This run uses the ASAP7 PDK with modified .lib files. The gates' delay, capacitance and power values were changed, so the results differ from those of the original ASAP7. The other PDK files (.lef, .gds, wire RC) are unchanged.

<file path="src/rtl/dma_req_arbiter_pkg.sv">
// Shared types and constants for the DMA request arbiter: FSM encoding,
// default bus widths and a constant-foldable clog2 helper.
package dma_req_arbiter_pkg;

    localparam int unsigned DEF_N_REQ = 4;
    localparam int unsigned DEF_AW    = 27;
    localparam int unsigned DEF_DW    = 512;

    typedef enum logic [1:0] {
        IDLE  = 2'd0,
        ISSUE = 2'd1,
        XFER  = 2'd2
    } state_t;

    // Never returns 0 so that index fields stay at least one bit wide.
    function automatic int unsigned clog2(input int unsigned value);
        int unsigned width = 1;
        while ((32'd1 << width) < value) begin
            width = width + 1;
        end
        return width;
    endfunction

endpackage

</file>
<file path="src/rtl/dma_req_arbiter_if.sv">
// Bundle of requester-side and engineer-side signals around the arbiter.
// master is the arbiter's view; slave is the view of the surrounding logic.
interface dma_req_arbiter_if
    import dma_req_arbiter_pkg::*;
#(
    parameter int unsigned N_REQ = DEF_N_REQ,
    parameter int unsigned AW    = DEF_AW,
    parameter int unsigned DW    = DEF_DW
) ();
    localparam int unsigned IW = clog2(N_REQ);

    logic [N_REQ-1:0]    req_vec;
    logic [N_REQ*AW-1:0] req_start_addr;
    logic [N_REQ*AW-1:0] req_length;
    logic [N_REQ-1:0]    ack_vec;
    logic [N_REQ-1:0]    dout_en_vec;
    logic [N_REQ-1:0]    dout_eop_vec;
    logic [DW-1:0]       dout;

    logic                dma_req;
    logic                dma_ack;
    logic [AW-1:0]       dma_start_addr;
    logic [AW-1:0]       dma_length;
    logic                dma_dout_en;
    logic                dma_dout_eop;
    logic [DW-1:0]       dma_dout;

    logic [IW-1:0]       grant_id;
    logic                busy;
    logic                err_stray;

    modport master (
        input  req_vec, req_start_addr, req_length,
        output ack_vec, dout_en_vec, dout_eop_vec, dout,
        output dma_req, dma_start_addr, dma_length,
        input  dma_ack, dma_dout_en, dma_dout_eop, dma_dout,
        output grant_id, busy, err_stray
    );

    modport slave (
        output req_vec, req_start_addr, req_length,
        input  ack_vec, dout_en_vec, dout_eop_vec, dout,
        input  dma_req, dma_start_addr, dma_length,
        output dma_ack, dma_dout_en, dma_dout_eop, dma_dout,
        input  grant_id, busy, err_stray
    );

endinterface

</file>
<file path="src/rtl/dma_req_arbiter_rr_arbiter.sv">
// Combinational round-robin picker: first requester at or after rr_ptr wins,
// returned both as a one-hot vector and as an index.
module rr_arbiter #(
    parameter int unsigned N_REQ = 4,
    parameter int unsigned IW    = 2
) (
    input  logic [N_REQ-1:0] req_vec,
    input  logic [IW-1:0]    rr_ptr,
    output logic [N_REQ-1:0] winner,
    output logic [IW-1:0]    winner_idx,
    output logic             valid
);

    logic [IW-1:0] cand;

    always_comb begin
        winner     = '0;
        winner_idx = '0;
        valid      = 1'b0;
        cand       = '0;
        for (int unsigned off = 0; off < N_REQ; off++) begin
            cand = IW'((32'(rr_ptr) + off) % N_REQ);
            if (!valid && req_vec[cand]) begin
                valid        = 1'b1;
                winner_idx   = cand;
                winner[cand] = 1'b1;
            end
        end
    end

endmodule

</file>
<file path="src/rtl/dma_req_arbiter.sv">
// Shares one DMA engineer between N_REQ layer controllers: round-robin grant,
// latched request parameters, and routing of the engineer's data strobes.
module dma_req_arbiter
    import dma_req_arbiter_pkg::*;
#(
    parameter int unsigned N_REQ = DEF_N_REQ,
    parameter int unsigned AW    = DEF_AW,
    parameter int unsigned DW    = DEF_DW
) (
    input  logic              clk,
    input  logic              rst,
    dma_req_arbiter_if.master bus
);

    localparam int unsigned IW = clog2(N_REQ);

    state_t           state;
    logic [IW-1:0]    grant_id;
    logic [IW-1:0]    rr_ptr;
    logic [AW-1:0]    start_addr;
    logic [AW-1:0]    length;
    logic             dma_req;
    logic             busy;
    logic             err_stray;
    logic [N_REQ-1:0] zl_ack;

    logic [N_REQ-1:0] win_onehot;
    logic [IW-1:0]    win_idx;
    logic             win_valid;
    logic [AW-1:0]    win_addr;
    logic [AW-1:0]    win_len;
    logic             arb_en;

    logic [N_REQ-1:0] grant_oh;
    logic [N_REQ-1:0] ack;
    logic [N_REQ-1:0] en_vec;
    logic [N_REQ-1:0] eop_vec;

    function automatic logic [IW-1:0] next_ptr(input logic [IW-1:0] id);
        return (32'(id) == N_REQ - 1) ? '0 : id + IW'(1);
    endfunction

    rr_arbiter #(
        .N_REQ (N_REQ),
        .IW    (IW)
    ) u_rr_arbiter (
        .req_vec    (bus.req_vec),
        .rr_ptr     (rr_ptr),
        .winner     (win_onehot),
        .winner_idx (win_idx),
        .valid      (win_valid)
    );

    // The cycle carrying a zero-length ack is not arbitrated: the acked
    // requester still has its request raised during it.
    assign arb_en   = (state == IDLE) && (zl_ack == '0);
    assign win_addr = bus.req_start_addr[32'(win_idx) * AW +: AW];
    assign win_len  = bus.req_length[32'(win_idx) * AW +: AW];

    always_ff @(posedge clk) begin
        if (rst) begin
            state      <= IDLE;
            grant_id   <= '0;
            rr_ptr     <= '0;
            start_addr <= '0;
            length     <= '0;
            dma_req    <= 1'b0;
            busy       <= 1'b0;
            err_stray  <= 1'b0;
            zl_ack     <= '0;
        end else begin
            err_stray <= bus.dma_dout_en && (state != XFER);
            zl_ack    <= '0;
            case (state)
                IDLE: begin
                    if (arb_en && win_valid) begin
                        grant_id   <= win_idx;
                        start_addr <= win_addr;
                        length     <= win_len;
                        if (win_len == '0) begin
                            zl_ack <= win_onehot;
                            rr_ptr <= next_ptr(win_idx);
                        end else begin
                            state   <= ISSUE;
                            dma_req <= 1'b1;
                            busy    <= 1'b1;
                        end
                    end
                end
                ISSUE: begin
                    if (bus.dma_ack) begin
                        state   <= XFER;
                        dma_req <= 1'b0;
                    end
                end
                XFER: begin
                    if (bus.dma_dout_en && bus.dma_dout_eop) begin
                        state  <= IDLE;
                        busy   <= 1'b0;
                        rr_ptr <= next_ptr(grant_id);
                    end
                end
                default: begin
                    state   <= IDLE;
                    dma_req <= 1'b0;
                    busy    <= 1'b0;
                end
            endcase
        end
    end

    // Requester-facing strobes follow the engineer in the same cycle.
    always_comb begin
        grant_oh           = '0;
        grant_oh[grant_id] = 1'b1;
        ack                = '0;
        en_vec             = '0;
        eop_vec            = '0;
        if (!rst) begin
            ack = zl_ack;
            if ((state == ISSUE) && bus.dma_ack) begin
                ack = grant_oh;
            end
            if (state == XFER) begin
                if (bus.dma_dout_en) begin
                    en_vec = grant_oh;
                end
                if (bus.dma_dout_eop) begin
                    eop_vec = grant_oh;
                end
            end
        end
    end

    assign bus.ack_vec        = ack;
    assign bus.dout_en_vec    = en_vec;
    assign bus.dout_eop_vec   = eop_vec;
    assign bus.dout           = bus.dma_dout;
    assign bus.dma_req        = dma_req;
    assign bus.dma_start_addr = start_addr;
    assign bus.dma_length     = length;
    assign bus.grant_id       = grant_id;
    assign bus.busy           = busy;
    assign bus.err_stray      = err_stray;

endmodule

</file>
<file path="src/flat_wrapper.sv">
// flat-port wrapper written by rule: the top's interface ports become plain ports
module dma_req_arbiter_flat import dma_req_arbiter_pkg::*;
#(
    parameter int unsigned N_REQ = DEF_N_REQ,
    parameter int unsigned AW    = DEF_AW,
    parameter int unsigned DW    = DEF_DW
)
  (clk, rst, bus_req_vec, bus_req_start_addr, bus_req_length, bus_ack_vec, bus_dout_en_vec, bus_dout_eop_vec, bus_dout, bus_dma_req, bus_dma_start_addr, bus_dma_length, bus_dma_ack, bus_dma_dout_en, bus_dma_dout_eop, bus_dma_dout, bus_grant_id, bus_busy, bus_err_stray);
  dma_req_arbiter_if #(.N_REQ(N_REQ), .AW(AW), .DW(DW)) bus_i ();
  input  logic clk;
  input  logic rst;
  input wire logic [$bits(bus_i.req_vec)-1:0] bus_req_vec;
  input wire logic [$bits(bus_i.req_start_addr)-1:0] bus_req_start_addr;
  input wire logic [$bits(bus_i.req_length)-1:0] bus_req_length;
  output wire logic [$bits(bus_i.ack_vec)-1:0] bus_ack_vec;
  output wire logic [$bits(bus_i.dout_en_vec)-1:0] bus_dout_en_vec;
  output wire logic [$bits(bus_i.dout_eop_vec)-1:0] bus_dout_eop_vec;
  output wire logic [$bits(bus_i.dout)-1:0] bus_dout;
  output wire logic [$bits(bus_i.dma_req)-1:0] bus_dma_req;
  output wire logic [$bits(bus_i.dma_start_addr)-1:0] bus_dma_start_addr;
  output wire logic [$bits(bus_i.dma_length)-1:0] bus_dma_length;
  input wire logic [$bits(bus_i.dma_ack)-1:0] bus_dma_ack;
  input wire logic [$bits(bus_i.dma_dout_en)-1:0] bus_dma_dout_en;
  input wire logic [$bits(bus_i.dma_dout_eop)-1:0] bus_dma_dout_eop;
  input wire logic [$bits(bus_i.dma_dout)-1:0] bus_dma_dout;
  output wire logic [$bits(bus_i.grant_id)-1:0] bus_grant_id;
  output wire logic [$bits(bus_i.busy)-1:0] bus_busy;
  output wire logic [$bits(bus_i.err_stray)-1:0] bus_err_stray;
  assign bus_i.req_vec = bus_req_vec;
  assign bus_i.req_start_addr = bus_req_start_addr;
  assign bus_i.req_length = bus_req_length;
  assign bus_ack_vec = bus_i.ack_vec;
  assign bus_dout_en_vec = bus_i.dout_en_vec;
  assign bus_dout_eop_vec = bus_i.dout_eop_vec;
  assign bus_dout = bus_i.dout;
  assign bus_dma_req = bus_i.dma_req;
  assign bus_dma_start_addr = bus_i.dma_start_addr;
  assign bus_dma_length = bus_i.dma_length;
  assign bus_i.dma_ack = bus_dma_ack;
  assign bus_i.dma_dout_en = bus_dma_dout_en;
  assign bus_i.dma_dout_eop = bus_dma_dout_eop;
  assign bus_i.dma_dout = bus_dma_dout;
  assign bus_grant_id = bus_i.grant_id;
  assign bus_busy = bus_i.busy;
  assign bus_err_stray = bus_i.err_stray;
  dma_req_arbiter #(.N_REQ(N_REQ), .AW(AW), .DW(DW)) u_core (.clk(clk), .rst(rst), .bus(bus_i));
endmodule
</file>
<file path="config.mk">
export PLATFORM = asap7
export DESIGN_NAME = dma_req_arbiter_flat
export DESIGN_NICKNAME = d
export VERILOG_FILES = /design/src/rtl/dma_req_arbiter_pkg.sv /design/src/rtl/dma_req_arbiter_if.sv /design/src/rtl/dma_req_arbiter_rr_arbiter.sv /design/src/rtl/dma_req_arbiter.sv /design/src/flat_wrapper.sv
export SDC_FILE = /design/constraint.sdc
export NUM_CORES = 1
export LEC_CHECK = 0
export BUFFER_PORTS_ARGS = -buffer_cell BUFx2_ASAP7_75t_R
export CAP_MARGIN = 20
export CORE_AREA = 1 1 44.4 44.6
export CORNER = TC
export DETAILED_ROUTE_END_ITERATION = 6
export DIE_AREA = 0 0 45.4 45.6
export PLACE_DENSITY = 0.38
export SLEW_MARGIN = 5
export SYNTH_ARGS = -nofsm -noshare
export SYNTH_HDL_FRONTEND = slang
export SYNTH_HIERARCHICAL = 1
export SYNTH_MINIMUM_KEEP_SIZE = 0
export SYNTH_SLANG_ARGS = --single-unit
export TC_NLDM_LIB_FILES = /design/modified/asap7sc7p5t_AO_RVT_TT_nldm_211120.lib /design/modified/asap7sc7p5t_INVBUF_RVT_TT_nldm_220122.lib /design/modified/asap7sc7p5t_OA_RVT_TT_nldm_211120.lib /design/modified/asap7sc7p5t_SIMPLE_RVT_TT_nldm_211120.lib /design/modified/asap7sc7p5t_SEQ_RVT_TT_nldm_220123.lib
</file>
<file path="constraint.sdc">
# times in ps, capacitances in fF
create_clock -name clk -period 610 [get_ports clk]
set_clock_uncertainty 20 [all_clocks]
set_input_delay 30.5 -clock clk [delete_from_list [all_inputs] [get_ports clk]]
set_output_delay 30.5 -clock clk [all_outputs]
set_load 1 [all_outputs]
</file>
<file path="asap7_excerpts/config.mk">
# Some lines of asap7/config.mk
# The design's config.mk overrides what is set with ?=.
export DONT_USE_CELLS          = *x1p*_ASAP7* *xp*_ASAP7*
export DONT_USE_CELLS          += SDF* ICG*
export IO_PLACER_H             ?= M4
export IO_PLACER_V             ?= M5
export MIN_ROUTING_LAYER       ?= M2
export MIN_CLK_ROUTING_LAYER   ?= M4
export MAX_ROUTING_LAYER       ?= M7
</file>
<file path="asap7_excerpts/tech.lef">
# Some lines of asap7/lef/asap7_tech_1x_201209.lef
LAYER M2
  TYPE ROUTING ;
  DIRECTION HORIZONTAL ;
  WIDTH 0.018 ;
  PITCH 0.045 0.036 ;
END M2
LAYER M3
  TYPE ROUTING ;
  DIRECTION VERTICAL ;
  PITCH 0.036 ;
  WIDTH 0.018 ;
END M3
LAYER M4
  TYPE ROUTING ;
  DIRECTION HORIZONTAL ;
  PITCH 0.048 ;
  WIDTH 0.024 ;
END M4
LAYER M5
  TYPE ROUTING ;
  DIRECTION VERTICAL ;
  PITCH 0.048 ;
  WIDTH 0.024 ;
END M5
LAYER M6
  TYPE ROUTING ;
  DIRECTION HORIZONTAL ;
  PITCH 0.064 ;
  WIDTH 0.032 ;
END M6
LAYER M7
  TYPE ROUTING ;
  DIRECTION VERTICAL ;
  PITCH 0.064 ;
  WIDTH 0.032 ;
  TYPE ROUTING ;
  DIRECTION VERTICAL ;
END M7
# Some lines of asap7/lef/asap7sc7p5t_28_R_1x_220121a.lef
SITE asap7sc7p5t
  CLASS CORE ;
  SIZE 0.054 BY 0.270 ;
END asap7sc7p5t
</file>
<file path="asap7_excerpts/setRC.tcl">
# Some lines of asap7/setRC.tcl
# Resistance in kohm and capacitance in fF, per um of wire. Final timing uses extracted values instead.
set_layer_rc -layer M2 -resistance 4.62311E-02 -capacitance 1.84542E-01
set_layer_rc -layer M3 -resistance 3.63251E-02 -capacitance 1.53955E-01
set_layer_rc -layer M4 -resistance 2.03083E-02 -capacitance 1.89434E-01
set_layer_rc -layer M5 -resistance 1.93005E-02 -capacitance 1.71593E-01
set_layer_rc -layer M6 -resistance 1.18619E-02 -capacitance 1.76146E-01
set_layer_rc -layer M7 -resistance 1.25311E-02 -capacitance 1.47030E-01
set_wire_rc -signal -resistance 3.23151E-02 -capacitance 1.73323E-01
set_wire_rc -clock -resistance 5.13971E-02 -capacitance 1.44549E-01
</file>
<file path="asap7_excerpts/modified/cells.lib">
/* modified .lib (not the original values) */
/* An excerpt, not the whole library; the values are the modified ones that the flow read. Cells:
   for some kinds of gate, the type with the most instances after synthesis of run 1. It also covers
   part of the worst setup path after layout of run 1. Delay tables are given for some arcs of that
   path, cut to the rows and columns near its slews and loads. Of an arc's conditions, only those
   that set its delay on the path are kept. Further tables are examples, with their first few index
   points only. Units and nominal conditions, the same in each file, are given once. Everything else
   is left out. */
/* /design/modified/asap7sc7p5t_AO_RVT_TT_nldm_211120.lib (modified) */
library (asap7sc7p5t_AO_RVT_TT_nldm_211120) {
  delay_model : table_lookup;
  capacitive_load_unit (1,ff);
  leakage_power_unit : "1pW";
  time_unit : "1ps";
  voltage_unit : "1V";
  nom_voltage : 0.7;
  lu_table_template (delay_template_7x7_x1) {
    variable_1 : input_net_transition;
    variable_2 : total_output_net_capacitance;
  }
  cell (AO21x1_ASAP7_75t_R) {
    area : 0.08748;
    leakage_power () {
      value : 118.906;
    }
    pin (Y) {
      direction : output;
      function : "(A1 * A2) + (B)";
      timing () {
        related_pin : "A2";
        timing_sense : positive_unate;
        timing_type : combinational;
        cell_fall (delay_template_7x7_x1) {
          index_1 ("10, 20, 40");
          index_2 ("0.72, 1.44, 2.88");
          values ( \
            "24.7915, 28.476, 34.7297", \
            "28.4731, 32.1475, 38.5128", \
            "34.4968, 38.329, 44.9159" \
          );
        }
      }
    }
    pin (A1) {
      direction : input;
      capacitance : 0.533784;
    }
    pin (A2) {
      direction : input;
      capacitance : 0.547219;
    }
    pin (B) {
      direction : input;
      capacitance : 0.547908;
    }
  }
}
/* /design/modified/asap7sc7p5t_INVBUF_RVT_TT_nldm_220122.lib (modified) */
library (asap7sc7p5t_INVBUF_RVT_TT_nldm_211120) {
  lu_table_template (delay_template_7x7_x1) {
    variable_1 : input_net_transition;
    variable_2 : total_output_net_capacitance;
  }
  power_lut_template (power_template_7x7_x1) {
    variable_1 : input_transition_time;
    variable_2 : total_output_net_capacitance;
  }
  cell (BUFx2_ASAP7_75t_R) {
    area : 0.0729;
    leakage_power () {
      value : 94.1339;
    }
    pin (Y) {
      direction : output;
      function : "A";
      internal_power () {
        related_pin : "A";
        rise_power (power_template_7x7_x1) {
          index_1 ("5, 10, 20");
          index_2 ("1.44, 2.88");
          values ( \
            "0.185959, 0.194851", \
            "0.182058, 0.190213", \
            "0.17394, 0.179146" \
          );
        }
      }
    }
    pin (A) {
      direction : input;
      capacitance : 0.470166;
    }
  }
  cell (BUFx6f_ASAP7_75t_R) {
    area : 0.1458;
    pin (Y) {
      direction : output;
      function : "A";
      timing () {
        related_pin : "A";
        timing_sense : positive_unate;
        timing_type : combinational;
        cell_rise (delay_template_7x7_x1) {
          index_1 ("20, 40");
          index_2 ("5.76, 11.52");
          values ( \
            "18.591, 22.1534", \
            "22.8402, 26.4417" \
          );
        }
      }
    }
    pin (A) {
      direction : input;
      capacitance : 1.05853;
    }
  }
  cell (INVx1_ASAP7_75t_R) {
    area : 0.04374;
    leakage_power () {
      value : 44.5082;
    }
    pin (Y) {
      direction : output;
      function : "!A";
    }
    pin (A) {
      direction : input;
      capacitance : 0.545537;
    }
  }
  cell (INVx2_ASAP7_75t_R) {
    area : 0.05832;
    pin (Y) {
      direction : output;
      function : "!A";
      timing () {
        related_pin : "A";
        timing_sense : negative_unate;
        timing_type : combinational;
        cell_fall (delay_template_7x7_x1) {
          index_1 ("20, 40");
          index_2 ("1.44, 2.88");
          values ( \
            "8.82748, 11.9392", \
            "11.5918, 15.8927" \
          );
        }
      }
    }
    pin (A) {
      direction : input;
      capacitance : 1.04967;
    }
  }
}
/* /design/modified/asap7sc7p5t_OA_RVT_TT_nldm_211120.lib (modified) */
library (asap7sc7p5t_OA_RVT_TT_nldm_211120) {
  lu_table_template (delay_template_7x7_x1) {
    variable_1 : input_net_transition;
    variable_2 : total_output_net_capacitance;
  }
  power_lut_template (power_template_7x7_x1) {
    variable_1 : input_transition_time;
    variable_2 : total_output_net_capacitance;
  }
  cell (OA211x2_ASAP7_75t_R) {
    area : 0.11664;
    leakage_power () {
      value : 79.223;
    }
    pin (Y) {
      direction : output;
      function : "(A1 * B * C) + (A2 * B * C)";
      timing () {
        related_pin : "C";
        timing_sense : positive_unate;
        timing_type : combinational;
        when : "(A1 * !A2 * B)";
        cell_rise (delay_template_7x7_x1) {
          index_1 ("10, 20, 40");
          index_2 ("1.44, 2.88");
          values ( \
            "37.9197, 43.4854", \
            "40.4123, 45.9659", \
            "44.7563, 50.3309" \
          );
        }
      }
      internal_power () {
        related_pin : "C";
        when : "(!A1 * A2 * B)";
        rise_power (power_template_7x7_x1) {
          index_1 ("5, 10");
          index_2 ("1.44, 2.88, 5.76");
          values ( \
            "0.255431, 0.263822, 0.274541", \
            "0.252756, 0.261335, 0.272791" \
          );
        }
      }
    }
    pin (A1) {
      direction : input;
      capacitance : 0.536901;
    }
    pin (A2) {
      direction : input;
      capacitance : 0.568599;
    }
    pin (B) {
      direction : input;
      capacitance : 0.433193;
    }
    pin (C) {
      direction : input;
      capacitance : 0.444899;
    }
  }
}
/* /design/modified/asap7sc7p5t_SIMPLE_RVT_TT_nldm_211120.lib (modified) */
library (asap7sc7p5t_SIMPLE_RVT_TT_nldm_211120) {
  lu_table_template (delay_template_7x7_x1) {
    variable_1 : input_net_transition;
    variable_2 : total_output_net_capacitance;
  }
  cell (AND2x2_ASAP7_75t_R) {
    area : 0.08748;
    leakage_power () {
      value : 85.378;
    }
    pin (Y) {
      direction : output;
      function : "(A * B)";
    }
    pin (A) {
      direction : input;
      capacitance : 0.396327;
    }
    pin (B) {
      direction : input;
      capacitance : 0.431584;
    }
  }
  cell (AND3x1_ASAP7_75t_R) {
    area : 0.08748;
    pin (Y) {
      direction : output;
      function : "(A * B * C)";
      timing () {
        related_pin : "C";
        timing_sense : positive_unate;
        timing_type : combinational;
        cell_rise (delay_template_7x7_x1) {
          index_1 ("20, 40, 80");
          index_2 ("1.44, 2.88");
          values ( \
            "44.3548, 53.9586", \
            "48.8151, 58.5631", \
            "55.5569, 65.4862" \
          );
        }
      }
    }
    pin (A) {
      direction : input;
      capacitance : 0.483599;
    }
    pin (B) {
      direction : input;
      capacitance : 0.453472;
    }
    pin (C) {
      direction : input;
      capacitance : 0.452878;
    }
  }
  cell (NAND2x1_ASAP7_75t_R) {
    area : 0.08748;
    leakage_power () {
      value : 62.9525;
    }
    pin (Y) {
      direction : output;
      function : "(!A) + (!B)";
    }
    pin (A) {
      direction : input;
      capacitance : 0.802048;
    }
    pin (B) {
      direction : input;
      capacitance : 0.802168;
    }
  }
  cell (NAND2x2_ASAP7_75t_R) {
    area : 0.1458;
    pin (Y) {
      direction : output;
      function : "(!A) + (!B)";
      timing () {
        related_pin : "A";
        timing_sense : negative_unate;
        timing_type : combinational;
        cell_fall (delay_template_7x7_x1) {
          index_1 ("5, 10, 20");
          index_2 ("1.44, 2.88, 5.76");
          values ( \
            "11.0145, 14.1449, 20.3115", \
            "12.9634, 16.1274, 22.3177", \
            "15.5755, 19.2908, 25.9406" \
          );
        }
      }
    }
    pin (A) {
      direction : input;
      capacitance : 1.55686;
    }
    pin (B) {
      direction : input;
      capacitance : 1.65201;
    }
  }
  cell (NOR2x1_ASAP7_75t_R) {
    area : 0.08748;
    leakage_power () {
      value : 48.4171;
    }
    pin (Y) {
      direction : output;
      function : "(!A * !B)";
      timing () {
        related_pin : "A";
        timing_sense : negative_unate;
        timing_type : combinational;
        cell_rise (delay_template_7x7_x1) {
          index_1 ("5, 10, 20");
          index_2 ("0.72, 1.44, 2.88");
          values ( \
            "7.97669, 10.388, 15.1384", \
            "9.26898, 11.6994, 16.4744", \
            "11.3208, 14.0251, 18.8258" \
          );
        }
      }
    }
    pin (A) {
      direction : input;
      capacitance : 0.75102;
    }
    pin (B) {
      direction : input;
      capacitance : 0.762885;
    }
  }
  cell (OR2x2_ASAP7_75t_R) {
    area : 0.08748;
    leakage_power () {
      value : 126.156;
    }
    pin (Y) {
      direction : output;
      function : "(A) + (B)";
      timing () {
        related_pin : "A";
        timing_sense : positive_unate;
        timing_type : combinational;
        cell_rise (delay_template_7x7_x1) {
          index_1 ("5, 10");
          index_2 ("1.44, 2.88");
          values ( \
            "18.6901, 22.0981", \
            "20.4722, 23.8963" \
          );
        }
      }
    }
    pin (A) {
      direction : input;
      capacitance : 0.526986;
    }
    pin (B) {
      direction : input;
      capacitance : 0.541595;
    }
  }
  cell (XOR2x2_ASAP7_75t_R) {
    area : 0.16038;
    leakage_power () {
      value : 119.647;
    }
    pin (Y) {
      direction : output;
      function : "(A * !B) + (!A * B)";
      timing () {
        related_pin : "A";
        timing_sense : positive_unate;
        timing_type : combinational;
        when : "!B";
        cell_rise (delay_template_7x7_x1) {
          index_1 ("5, 10, 20");
          index_2 ("1.44, 2.88");
          values ( \
            "34.716, 40.6036", \
            "36.534, 42.4176", \
            "39.9049, 45.7611" \
          );
        }
      }
    }
    pin (A) {
      direction : input;
      capacitance : 0.90242;
    }
    pin (B) {
      direction : input;
      capacitance : 0.95259;
    }
  }
}
/* /design/modified/asap7sc7p5t_SEQ_RVT_TT_nldm_220123.lib (modified) */
library (asap7sc7p5t_SEQ_RVT_TT_nldm_220123) {
  lu_table_template (delay_template_7x7) {
    variable_1 : input_net_transition;
    variable_2 : total_output_net_capacitance;
  }
  power_lut_template (passive_power_template_7x1) {
    variable_1 : input_transition_time;
  }
  cell (DFFHQNx1_ASAP7_75t_R) {
    area : 0.2916;
    leakage_power () {
      value : 218.25;
    }
    pin (QN) {
      direction : output;
      function : "IQN";
      timing () {
        related_pin : "CLK";
        timing_sense : non_unate;
        timing_type : rising_edge;
        cell_rise (delay_template_7x7) {
          index_1 ("5, 10, 20");
          index_2 ("0.72, 1.44, 2.88, 5.76");
          values ( \
            "58.607, 64.6981, 74.6186, 91.2531", \
            "60.7641, 66.8621, 76.7848, 93.417", \
            "64.837, 70.9368, 80.8582, 97.4919" \
          );
        }
      }
    }
    pin (CLK) {
      direction : input;
      capacitance : 0.375041;
      internal_power () {
        when : "(!D * !QN)";
        fall_power (passive_power_template_7x1) {
          index_1 ("5, 10");
          values ( \
            "0.946831, 0.941168" \
          );
        }
      }
    }
    pin (D) {
      direction : input;
      capacitance : 0.441469;
    }
    ff (IQN,IQNN) {
      clocked_on : "CLK";
      next_state : "!D";
    }
  }
}
</file>
# results with the modified .lib
== After elaboration in Yosys (flattened, before gate mapping) ==
Cells that the tools add are included.

* Flip-flop bits (word level): 67

* Add/sub/neg operators: 5
* Multiply operators: 1
* Order comparisons: 10
* Equal/unequal tests: 10
* Shift operators: 2
* Mux-type cells: 55
* Bitwise logic cells: 8
* Reductions and logical operators: 26

{| class="wikitable"
|+ Operator list
! kind !! number
|-
| 108-bit by 8-bit variable part select with 27-bit output || 2
|-
| 4-bit 2-to-1 mux || 12
|-
| 27-bit logical NOT || 1
|-
| 2-bit 2-to-1 mux || 13
|-
| 1-bit 2-to-1 mux || 17
|-
| 4-bit AND reduction || 4
|-
| 2-bit by 3-bit < comparator with 1-bit output (second input constant) || 5
|-
| 1-bit logical AND || 13
|-
| 4-bit OR || 3
|-
| 1-bit demux with 2-bit select || 5
|-
| 2-bit by 1-bit greater-or-equal comparator with 1-bit output (second input constant) || 5
|-
| 2-bit != test (second input constant) || 5
|-
| 1-bit binary-select mux with 2-bit select || 4
|-
| 2-bit by 5-bit multiplier with 7-bit output (second input constant) || 1
|-
| 2-bit by 1-bit adder with 2-bit output (second input constant) || 3
|-
| 2-bit == test (second input constant) || 3
|-
| 1-bit one-hot mux with 3 select lines || 2
|-
| 2-bit one-hot mux with 3 select lines || 1
|-
| 1-bit NOT || 5
|-
| 2-bit adder (second input constant) || 2
|-
| 4-bit logical NOT || 1
|-
| 2-bit one-hot mux with 2 select lines || 1
|-
| 4-bit OR reduction || 1
|-
| 1-bit logical NOT || 3
|-
| other kinds (5) || 5
|}

== Logic depth before layout (Yosys ltp) ==
Gate-level depths: netlist of run 1.

* Word-level depth: 18
* Gate-level depth with buffers: 15
* Depth with buffers taken out: 12

== Hierarchy ==
The synthesis of run 1 kept the hierarchy.

{| class="wikitable"
|+ Modules (own cells, without submodules)
! module !! times used !! cells each !! area each (um^2) !! seq. area each (um^2)
|-
| dma_req_arbiter || 1 || 1203 || 117.048 || 19.537
|-
| rr_arbiter || 1 || 36 || 4.214 || 0.000
|}

== Worst setup path before layout of run 1 ==
Ideal clock, no wire load.

* Path kind: register -> register
* Start point: register u_core.rr_ptr[1]
* End point: register u_core.zl_ack[0]
* Arrival time: 527.8 ps
* Slack: 36.0 ps
* Cell stages (with the launch flop): 14
* Cells stage by stage: DFFHQNx1 INVx1 BUFx12f AO21x1 AO21x1 AOI22x1 BUFx12f BUFx4f OA211x2 AO21x1 AND5x1 AND4x2 AND3x1 AND3x2

* Longest elaborated chain between the ends: 17
* Elaborated cells between the ends (all ways): 59
* Those cells by class: add/sub: 3; mul: 1; order compare: 8; shift: 1; mux: 28; bitwise: 5; reduce/logical: 13

{| class="wikitable"
|+ Ends and longest elaborated chain
! element !! line !! text
|-
| start, declared || dma_req_arbiter.sv:19 || <nowiki>logic [IW-1:0] rr_ptr;</nowiki>
|-
| start signal, assigned || dma_req_arbiter.sv:82 || <nowiki>rr_ptr <= next_ptr(win_idx);</nowiki>
|-
| start signal, assigned || dma_req_arbiter.sv:100 || <nowiki>rr_ptr <= next_ptr(grant_id);</nowiki>
|-
| parallel branches: the longest is 11 deep, another holds 2-bit by 1-bit adder with 2-bit output || -- ||
|-
| 2-bit 2-to-1 mux * || dma_req_arbiter_rr_arbiter.sv:23 || <nowiki>if (!valid && req_vec[cand]) begin</nowiki>
|-
| named net u_core.win_idx[1] || dma_req_arbiter.sv:28 || <nowiki>logic [IW-1:0] win_idx;</nowiki>
|-
| 2-bit by 5-bit multiplier with 7-bit output * || dma_req_arbiter.sv:58 || <nowiki>assign win_len = bus.req_length[32'(win_idx) * AW +: AW];</nowiki>
|-
| 108-bit by 8-bit variable part select with 27-bit output * || dma_req_arbiter.sv:58 ||
|-
| 27-bit logical NOT * || dma_req_arbiter.sv:80 || <nowiki>if (win_len == '0) begin</nowiki>
|-
| 1-bit NOT (no line) * || -- ||
|-
| 4-bit OR reduction (no line) * || -- ||
|-
| end signal, assigned || dma_req_arbiter.sv:81 || <nowiki>zl_ack <= win_onehot;</nowiki>
|-
| end, declared || dma_req_arbiter.sv:25 || <nowiki>logic [N_REQ-1:0] zl_ack;</nowiki>
|}

Mark *: on every way through the listed nets, which the timed path passes. The select of a mux whose other input is x is not followed.
A chain may end at the register's enable or synchronous reset.

== Worst setup path in the final report of run 1 ==
* Start point: register u_core.rr_ptr[1]
* End point: register u_core.zl_ack[2]

Same word-level chain as after synthesis.

== The excerpt's cells in the synthesized netlist of run 1 ==
{| class="wikitable"
|+ Cells by type
! library cell !! number !! area (um^2)
|-
| BUFx2 || 554 || 40.387
|-
| INVx1 || 126 || 5.511
|-
| OA211x2 || 105 || 12.247
|-
| NAND2x1 || 69 || 6.036
|-
| DFFHQNx1 || 67 || 19.537
|-
| AO21x1 || 60 || 5.249
|-
| AND2x2 || 53 || 4.636
|-
| AND3x1 || 30 || 2.624
|-
| OR2x2 || 13 || 1.137
|-
| BUFx6f || 6 || 0.875
|-
| NOR2x1 || 4 || 0.350
|-
| XOR2x2 || 2 || 0.321
|-
| NAND2x2 || 2 || 0.292
|-
| INVx2 || 2 || 0.117
|-
| types not in the excerpt (22) || 146 || 21.943
|-
| total || 1239 || 121.262
|}

== Slew, load and delay along the final worst setup path of run 1 ==
With extracted wires. A load is pins plus wire; the timer also models wire resistance, so a delay can differ from the table's value at that load.

* Path kind: register -> register
* Launch clock arrival: 45.0 ps

{| class="wikitable"
|+ Arc by arc
! library cell !! pins !! edge in and out !! wire delay to the input (ps) !! input transition (ps) !! load capacitance (fF) !! cell delay (ps) !! arrival at the output (ps)
|-
| DFFHQNx1 || CLK to QN || rise to rise || 0.0 || 9.2 || 2.00 || 70.3 || 115.3
|-
| INVx2 || A to Y || rise to fall || 0.2 || 37.4 || 2.49 || 14.1 || 129.6
|-
| BUFx6f || A to Y || fall to fall || 0.2 || 16.1 || 5.03 || 17.7 || 147.6
|-
| INVx8 || A to Y || fall to rise || 0.8 || 9.7 || 4.90 || 7.3 || 155.6
|-
| NAND2x2 || A to Y || rise to fall || 0.4 || 8.0 || 1.36 || 12.0 || 168.0
|-
| AO21x1 || A2 to Y || fall to fall || 0.1 || 22.7 || 0.64 || 28.8 || 196.9
|-
| OA211x2 || C to Y || fall to fall || 0.1 || 11.5 || 2.44 || 56.1 || 253.1
|-
| INVx2 || A to Y || fall to rise || 0.4 || 25.6 || 6.93 || 22.7 || 276.2
|-
| BUFx6f || A to Y || rise to rise || 0.5 || 33.2 || 10.05 || 23.6 || 300.3
|-
| OA211x2 || C to Y || rise to rise || 0.7 || 17.5 || 0.87 || 37.6 || 338.5
|-
| AO21x1 || B to Y || rise to rise || 0.1 || 17.1 || 2.09 || 28.4 || 367.0
|-
| AND5x1 || E to Y || rise to rise || 0.2 || 28.6 || 0.54 || 64.0 || 431.2
|-
| AND4x2 || D to Y || rise to rise || 0.0 || 22.6 || 2.12 || 60.8 || 492.1
|-
| AND3x1 || C to Y || rise to rise || 0.6 || 30.0 || 2.18 || 51.5 || 544.2
|-
| AND3x2 || B to Y || rise to rise || 0.2 || 40.3 || 0.58 || 49.6 || 594.0
|}

* Arrival time: 594.1 ps
* Data required time: 616.7 ps
* Slack: 22.6 ps

# results with the modified .lib
==> impl_metrics.py, run 1 <==
metrics = {
    "timing": {
        "tightest_slew_ps": 262,
        "relSlewSlack": 0.181,
        "clock.fmax_mhz": 1700,
        "setup_viol": 0,
        "finalCritPeriodShare": 0.963,
        "period_needed_ps": 587,
        "grt_setup_unrepaired": "false",
        "fin_setup_tns_ps": 0,
        "drv_slew": 0,
        "finalHoldViolCount": 0,
    },
    "cells_and_area": {
        "antenna_cells": 0,
        "final_layout_size_suffix_gt1_frac": 0.578,
        "fin_area_um2": 119,
        "multi_input_area_um2": 52.9,
        "regArea_um2": 19.5,
        "area_growth_pct": -2.25,
        "final_nets": 1737,
        "nFillCells": 6898,
        "finalNonFillerCells": 1407,
    },
    "synthesis": {
        "yosysMostFrequentCell": "BUFx2",
        "synth-seq-cells": 67,
        "async_flop_share": 0,
        "ys_seq_area_frac": 0.161,
        "synth_common_cells": "554 x BUFx2, 126 x INVx1, 105 x OA211x2",
        "netlist_area_um2": 121,
        "synthTopCellsByArea": "BUFx2 33%, DFFHQNx1 16%, OA211x2 10%, AO211x2 5.8%, NAND2x1 5.0%",
        "yosysUniqueCellTypes": 36,
        "synth_ff_type": "DFFHQNx1",
        "postSynthCellCount": 1239,
        "yosysWarnings": 34,
        "avgSynthCellArea_um2": 0.0979,
        "synth_largest_area_cell": "BUFx2",
        "netlist.area_leader.share": 0.333,
        "syn-num-nets": 1976,
    },
    "clock_network": {
        "clkSinkCount": 67,
        "clk_latency_ps": 45,
        "path_clk_slew_ps": 9,
        "cts_buffers": 9,
        "cts_tree": "built",
        "root_buffer": "BUFx16f",
        "clockBufferDepth": 2,
        "htree_levels": 3,
    },
    "floorplan": {
        "die_area_um2": 2070,
        "std_cell_rows": 161,
        "die_y_um": 45.6,
        "start_util": 0.0643,
        "core-area_um2": 1880,
        "die_x_um": 45.4,
        "ios": 1320,
    },
    "detailed_routing": {
        "drt-m2-wl_um": 2500,
        "wirelength_um": 10000,
        "drt_iter0_drc": 200,
        "drc_errors": 0,
        "wire_per_inst_um": 7.12,
        "drtAntennaViolNets": 0,
        "top_layer_used": "M7",
        "dr_wl_m4_um": 2380,
        "routed_via_density": 6.76,
        "m3_wirelength_um": 2690,
        "num_vias": 9505,
        "drtPass1Iterations": 3,
    },
    "setup_path": {
        "worstSetupPathType": "flip-flop to flip-flop",
        "cp_data_arrival_time_ps": 594,
        "startpoint_type": "flip-flop",
        "cp.required_ps": 617,
        "worst-path-max-fanout": 13,
        "critPathCaptureType": "flip-flop",
    },
    "placed_design": {
        "dp_hpwl_um": 9020,
        "placed_area_um2": 113,
        "port_buffers": 295,
        "place_inst": 1386,
        "gp_congestion": 0.535,
    },
    "global_route": {
        "grt_usage": 0.0554,
        "grt_pass1_wl_um": 11600,
        "grt_start_max_net_pins": 67,
        "grt_overflow": 0,
        "grt_pass1_vias": 8483,
    },
    "pwr": {
        "pwr_density_cell_nw_per_um2": 7040,
        "irDropWorstVdd_mv": 2.57,
        "p_leak_nw": 71.1,
    },
    "worst_hold_path": {
        "min_path_type": "input pin to flip-flop",
    },
    "job": {
        "drv_cap": 0,
    },
    "status": {
        "status": "completed",
    },
}
sequential cells by signal, summed over array words and instances (netlist names):
register,count
u_core/bus.busy,1
u_core/bus.grant_id,2
u_core/zl_ack,4
u_core/bus.dma_req,1
u_core/rr_ptr,2
u_core/state,2
u_core/bus.err_stray,1
u_core/bus.dma_length,27
u_core/bus.dma_start_addr,27
cell usage in the layout (no fill, tap or decap), types with 19 or more instances in the layout:
| cell type | instances |
|---|---|
| AND2x2 | 39 |
| INVx1 | 123 |
| OA211x2 | 105 |
| AO21x1 | 60 |
| BUFx3 | 22 |
| AND3x1 | 30 |
| DFFHQNx1 | 67 |
| NAND2x1 | 69 |
| AO211x2 | 30 |
| AND2x4 | 19 |
| BUFx2 | 299 |
| OAI21x1 | 29 |
worst max-delay path, cell delays in order (launching register included):
cell and delay (ps):
DFFHQNx1 70, INVx2 14, BUFx6f 18, INVx8 7
NAND2x2 12, AO21x1 29, OA211x2 56, INVx2 23
BUFx6f 24, OA211x2 38, AO21x1 28, AND5x1 64
AND4x2 61, AND3x1 51, AND3x2 50
cell type report:
cell class | count | area share
Clock buffer | 11 | 0.0298
Clock inverter | 4 | 0.00283
Inverter | 130 | 0.0503
Multi-Input combinational cell | 466 | 0.447
Sequential cell | 67 | 0.165
Tap cell | 403 | 0.0991
Timing Repair Buffer | 326 | 0.207
final timing paths:
kind                               endpoint                      start  slack [ps]  cells after the start
setup / recovery           u_core/zl_ack[2]           u_core/rr_ptr[1]          23                     14
hold / removal         u_core/bus.err_stray            bus_dma_dout_en           9                      3
setup reg to reg           u_core/zl_ack[2]           u_core/rr_ptr[1]          23                     14
hold reg to reg   u_core/bus.dma_length[19]  u_core/bus.dma_length[19]          55                      1
layer usage:
layer | up-vias | GRT usage
M7 | - | 0.00408
M6 | 36 | 0.0212
M5 | 332 | 0.0630
M4 | 932 | 0.0728
M3 | 740 | 0.0640
M2 | 4434 | 0.0742
M1 | 3031 | -
logic make-up after synthesis:
| group | after synthesis | synth area share |
|---|---|---|
| buffers and inverters | 706 | 0.409 |
| AND/OR/NAND/NOR | 197 | 0.150 |
| AO/OA/AOI/OAI | 267 | 0.277 |
| flip-flops | 67 | 0.161 |
| XOR/XNOR | 2 | 0.00265 |
stage by stage:
step	utilization	total power, W	hold WS, ps	worst slack [ps]
after global routing	0.0629	0.000876	9.10	2.12
after detailed placement	0.0601	0.000653	41.0	-2.43
after CTS	0.0623	0.000853	1.75	10.6
after floorplan	-	0.000603	15.5	36.0
final	0.0629	0.000835	8.67	22.6
after global placement	0.0601	0.000654	41.0	-4.47
power by group:
group          leakage (nW)  internal [W]  total, W  switching [W]
Sequential             14.4      0.000285  0.000295     0.00000996
Combinational          52.5      0.000179  0.000342       0.000163
Clock                  4.22      0.000138  0.000197      0.0000599
Total                  71.1      0.000602  0.000835       0.000233
repair_timing:
| action | CTS | global route |
|---|---|---|
| pin swaps | 0 | 9 |
| hold buffers | 4 | 0 |
| setup endpoints to repair | 4 | 4 |
| resized for setup | 1 | 16 |
| setup buffers | 0 | 2 |
| hold endpoints to repair | 12 | 0 |
No activity file was read; power rests on OpenSTA's default activity.
==> run 2: changes to the inputs <==
CELL_PAD_IN_SITES_DETAIL_PLACEMENT = 2   (was not set)
CELL_PAD_IN_SITES_GLOBAL_PLACEMENT = 2   (was not set)
CORE_AREA = 1 1 44.2 44.4   (was 1 1 44.4 44.6)
DIE_AREA = 0 0 45.2 45.4   (was 0 0 45.4 45.6)
PLACE_DENSITY = 0.55   (was 0.38)
# results with the modified .lib
==> impl_metrics.py, run 2 (synthesized netlist as in run 1, its figures left out) <==
metrics = {
    "status": {
        "status": "completed",
    },
    "detailed_routing": {
        "drtPass1Iterations": 4,
        "drc_errors": 0,
        "routed_via_density": 6.61,
        "wirelength_um": 9680,
        "drt_iter0_drc": 175,
        "num_vias": 9348,
        "drtAntennaViolNets": 0,
        "wire_per_inst_um": 6.84,
    },
    "pwr": {
        "irDropWorstVdd_mv": 1.86,
        "pwr_density_cell_nw_per_um2": 7080,
        "p_leak_nw": 72.4,
    },
    "clock_network": {
        "clkSinkCount": 67,
        "clockBufferDepth": 2,
        "htree_levels": 3,
        "path_clk_slew_ps": 10,
        "cts_tree": "built",
        "clk_latency_ps": 48,
        "root_buffer": "BUFx16f",
        "cts_buffers": 9,
    },
    "cells_and_area": {
        "antenna_cells": 0,
        "final_nets": 1745,
        "area_growth_pct": -1.45,
        "final_layout_size_suffix_gt1_frac": 0.583,
        "final_cell_mix": "300 x BUFx2, 123 x INVx1, 105 x OA211x2",
        "finalNonFillerCells": 1414,
        "final_common_cell": "BUFx2",
        "fin_util": 0.0641,
        "nFillCells": 7086,
    },
    "job": {
        "drv_cap": 0,
    },
    "floorplan": {
        "std_cell_rows": 160,
        "start_util": 0.0651,
        "die_x_um": 45.2,
        "core-area_um2": 1860,
        "die_area_um2": 2050,
        "die_y_um": 45.4,
        "ios": 1320,
    },
    "global_route": {
        "grt_pass1_vias": 8889,
        "grt_pass1_wl_um": 11300,
        "grt_usage": 0.0543,
        "grt_overflow": 0,
        "grt_start_max_net_pins": 69,
    },
    "timing": {
        "period_needed_ps": 604,
        "tightest_slew_ps": 177,
        "clock.fmax_mhz": 1660,
        "whs_ps": 13.8,
        "setup_viol": 0,
        "drv_slew": 0,
        "finalHoldViolCount": 0,
        "finalCritPeriodShare": 0.990,
        "relSlewSlack": 0.448,
    },
    "placed_design": {
        "port_buffers": 295,
        "gp_congestion": 0.529,
        "place_inst": 1384,
        "dp_hpwl_um": 8660,
    },
    "setup_path": {
        "startpoint_type": "flip-flop",
        "cp.required_ps": 619,
        "critPathCaptureType": "flip-flop",
        "worst-path-max-fanout": 52,
        "cp_data_arrival_time_ps": 612,
        "worstSetupPathType": "flip-flop to flip-flop",
    },
    "worst_hold_path": {
        "min_path_type": "input pin to flip-flop",
    },
}
-- run 2: cell type report --
cell class	count	area [um2]	share of cell area
clock buffer	12	3.47	0.0290
clock inverter	4	0.350	0.00293
inverter	130	6.04	0.0505
multi-input combinational	466	53.1	0.444
sequential	67	19.5	0.163
tap	401	11.7	0.0979
timing repair buffer	333	25.2	0.211
timing repair inverter	1	0.117	0.000976
-- run 2: what timing repair did --
| item | CTS | global route |
|---|---|---|
| cloned | 0 | 1 |
| gates resized for setup | 1 | 24 |
| hold endpoints to repair | 12 | 0 |
| setup buffers | 0 | 7 |
| setup endpoints to repair | 4 | 5 |
| pin swaps | 0 | 17 |
| hold buffers | 5 | 0 |
-- run 2: worst max-delay path, stage by stage (launching register included) --
cell,delay (ps)
DFFHQNx1,68
INVx2,19
AO21x1,26
AO21x1,28
AOI22x1,21
BUFx10,28
AND2x4,59
AO211x2,33
AOI22x1,22
AND5x1,68
AND4x2,67
AND3x4,49
AND3x2,43
-- run 2: routing by layer --
metal | wire length (um) | up-vias | share of wire | track usage
M1 | - | 3048 | - | -
M2 | 2330 | 4337 | 0.24 | 0.0696
M3 | 2800 | 664 | 0.29 | 0.0675
M4 | 2120 | 935 | 0.22 | 0.0674
M5 | 1900 | 322 | 0.20 | 0.0611
M6 | 437 | 42 | 0.045 | 0.0229
M7 | 91 | - | 0.0094 | 0.00434
-- run 2: path summary, 6_finish.rpt --
path	start	slack, ps	cells after the start	end
setup / recovery	u_core/rr_ptr[1]	6	12	u_core/zl_ack[3]
hold / removal	bus_dma_dout_en	14	4	u_core/bus.err_stray
setup reg to reg	u_core/rr_ptr[1]	6	12	u_core/zl_ack[3]
hold reg to reg	u_core/bus.dma_length[19]	54	1	u_core/bus.dma_length[19]
-- run 2: power by group --
group	internal [W]	switching (W)
clock	0.000133	0.0000659
combinational	0.000182	0.000168
sequential	0.000285	0.0000111
total	0.000600	0.000245
-- run 2: stage by stage --
stage	instance area [um2]	TNS [ps]	setup slack, ps	power (W)
after detailed placement	113	-55.4	-14.1	0.000662
after global placement	113	-25.1	-6.33	0.000662
final	119	0	6.29	0.000846
after CTS	117	0	2.16	0.000866
after global routing	119	-14.2	-3.90	0.000892
after floorplan	121	0	36.0	0.000603
==> run 3: changes to the inputs <==
clock period = 620 ps   (was 610 ps; I/O delays follow)
# results with the modified .lib
==> impl_metrics.py, run 3 (synthesized netlist as in run 1, its figures left out) <==
metrics = {
    "status": {
        "status": "completed",
    },
    "floorplan": {
        "std_cell_rows": 160,
        "die_area_um2": 2050,
        "die_x_um": 45.2,
        "core-area_um2": 1860,
        "start_util": 0.0651,
        "ios": 1320,
        "die_y_um": 45.4,
    },
    "cells_and_area": {
        "final_nets": 1737,
        "final_layout_size_suffix_gt1_frac": 0.579,
        "nFillCells": 7121,
        "antenna_cells": 0,
        "finalNonFillerCells": 1406,
        "final_common_cell": "BUFx2",
        "fin_util": 0.0634,
        "final_cell_mix": "302 x BUFx2, 124 x INVx1, 105 x OA211x2",
        "area_growth_pct": -2.61,
    },
    "job": {
        "drv_cap": 0,
    },
    "setup_path": {
        "crit_path_cell_trace": "INVx2 > INVx8 > NAND2x2 > AO21x1 > OA211x2 > INVx2 > BUFx3 > AO211x2 > AOI22x1 > AND5x1 > AND4x2 > AND3x2 > AND3x2",
        "critPathCaptureType": "flip-flop",
        "worstSetupPathType": "flip-flop to flip-flop",
        "worst-path-max-fanout": 15,
        "cp.required_ps": 630,
        "cp_data_arrival_time_ps": 607,
        "startpoint_type": "flip-flop",
        "crit_buf_inv": 4,
        "cp-startpoint": "u_core/rr_ptr[1]",
        "slowest_stage": "DFFHQNx1",
        "critPathMaxStageDelay_ps": 69,
        "crit_family": "simple AND/OR/NAND/NOR gates",
        "regToRegStartpoint": "u_core/rr_ptr[1]",
    },
    "detailed_routing": {
        "drt_iter0_drc": 140,
        "wire_per_inst_um": 6.79,
        "wirelength_um": 9540,
        "drc_errors": 0,
        "routed_via_density": 6.61,
        "num_vias": 9295,
        "drtAntennaViolNets": 0,
        "drtPass1Iterations": 4,
    },
    "timing": {
        "relSlewSlack": 0.505,
        "setup_viol": 0,
        "drv_slew": 0,
        "finalHoldViolCount": 0,
        "period_needed_ps": 597,
        "grt_setup_unrepaired": "false",
        "finalCritPeriodShare": 0.963,
        "clock.fmax_mhz": 1670,
        "fin_setup_tns_ps": 0,
        "tightest_slew_ps": 158,
    },
    "worst_hold_path": {
        "min_path_type": "input pin to flip-flop",
        "hold_start": "rst",
    },
    "placed_design": {
        "dp_hpwl_um": 8540,
        "place_inst": 1380,
        "port_buffers": 295,
        "gp_congestion": 0.533,
    },
    "pwr": {
        "irDropWorstVdd_mv": 2.07,
        "p_leak_nw": 70.3,
        "pwr_density_cell_nw_per_um2": 7140,
    },
    "clock_network": {
        "htree_levels": 3,
        "clockBufferDepth": 2,
        "cts_tree": "built",
        "clkSinkCount": 67,
        "root_buffer": "BUFx16f",
        "clk_latency_ps": 50,
        "cts_buffers": 9,
        "path_clk_slew_ps": 9,
    },
    "global_route": {
        "grt_usage": 0.0537,
        "grt_overflow": 0,
        "grt_pass1_wl_um": 11200,
        "grt_pass1_vias": 8978,
        "grt_start_max_net_pins": 70,
    },
}
run 3: cell types whose count changed in the layout (fill, tap and decap cells not counted), sizes merged:
| cell | previous run | this run |
|---|---|---|
| INV | 135 | 131 |
| BUF | 345 | 341 |
run 3: worst register-to-register path, delay by kind of cell (launching register included):
family                 cells  stage delay (ps)
AND/OR/NAND/NOR            5              251
AO/OA/AOI/OAI              4              136
buffers and inverters      4              101
flip-flops                 1               69
run 3: layout make-up:
cell class,count,area (um2),area share
Clock buffer,15,4.16,0.0352
Clock inverter,1,0.0729,0.000617
Inverter,130,5.95,0.0504
Multi-Input combinational cell,466,52.2,0.442
Sequential cell,67,19.5,0.165
Tap cell,401,11.7,0.0990
Timing Repair Buffer,326,24.5,0.208
run 3: power by group:
group	internal (W)	switching [W]	total [W]
Clock	0.000152	0.0000610	0.000213
Sequential	0.000281	0.0000108	0.000292
Combinational	0.000175	0.000163	0.000338
Total	0.000608	0.000235	0.000843
run 3: stage by stage:
step | power, W | area, um2 | setup WS [ps] | hold slack (ps)
after CTS | 0.000867 | 118 | 2.07 | 2.09
after detailed placement | 0.000649 | 113 | 1.53 | 35.8
after global routing | 0.000889 | 118 | 1.05 | 10.6
final | 0.000843 | 118 | 23.0 | 13.5
after global placement | 0.000649 | 113 | 2.85 | 35.9
after floorplan | 0.000594 | 121 | 46.0 | 16.0
run 3: worst paths after layout:
path,endpoint,slack (ps),cells past startpoint
hold reg to reg,u_core/rr_ptr[0],53,1
setup reg to reg,u_core/zl_ack[2],23,13
hold / removal,u_core/state[1],14,3
setup / recovery,u_core/zl_ack[2],23,13
run 3: per-layer routing:
metal	vias to the layer above	track usage	routed length, um
M7	-	0.00434	91
M6	42	0.0232	435
M5	318	0.0623	1930
M4	938	0.0670	2120
M3	627	0.0668	2730
M2	4338	0.0669	2240
M1	3032	-	-
run 3: what timing repair did:
| action | CTS | global route |
|---|---|---|
| setup buffers | 0 | 4 |
| hold buffers | 6 | 0 |
| resized for setup | 0 | 3 |
| setup endpoints to repair | 0 | 4 |
| endpoints found under the hold margin | 12 | 0 |
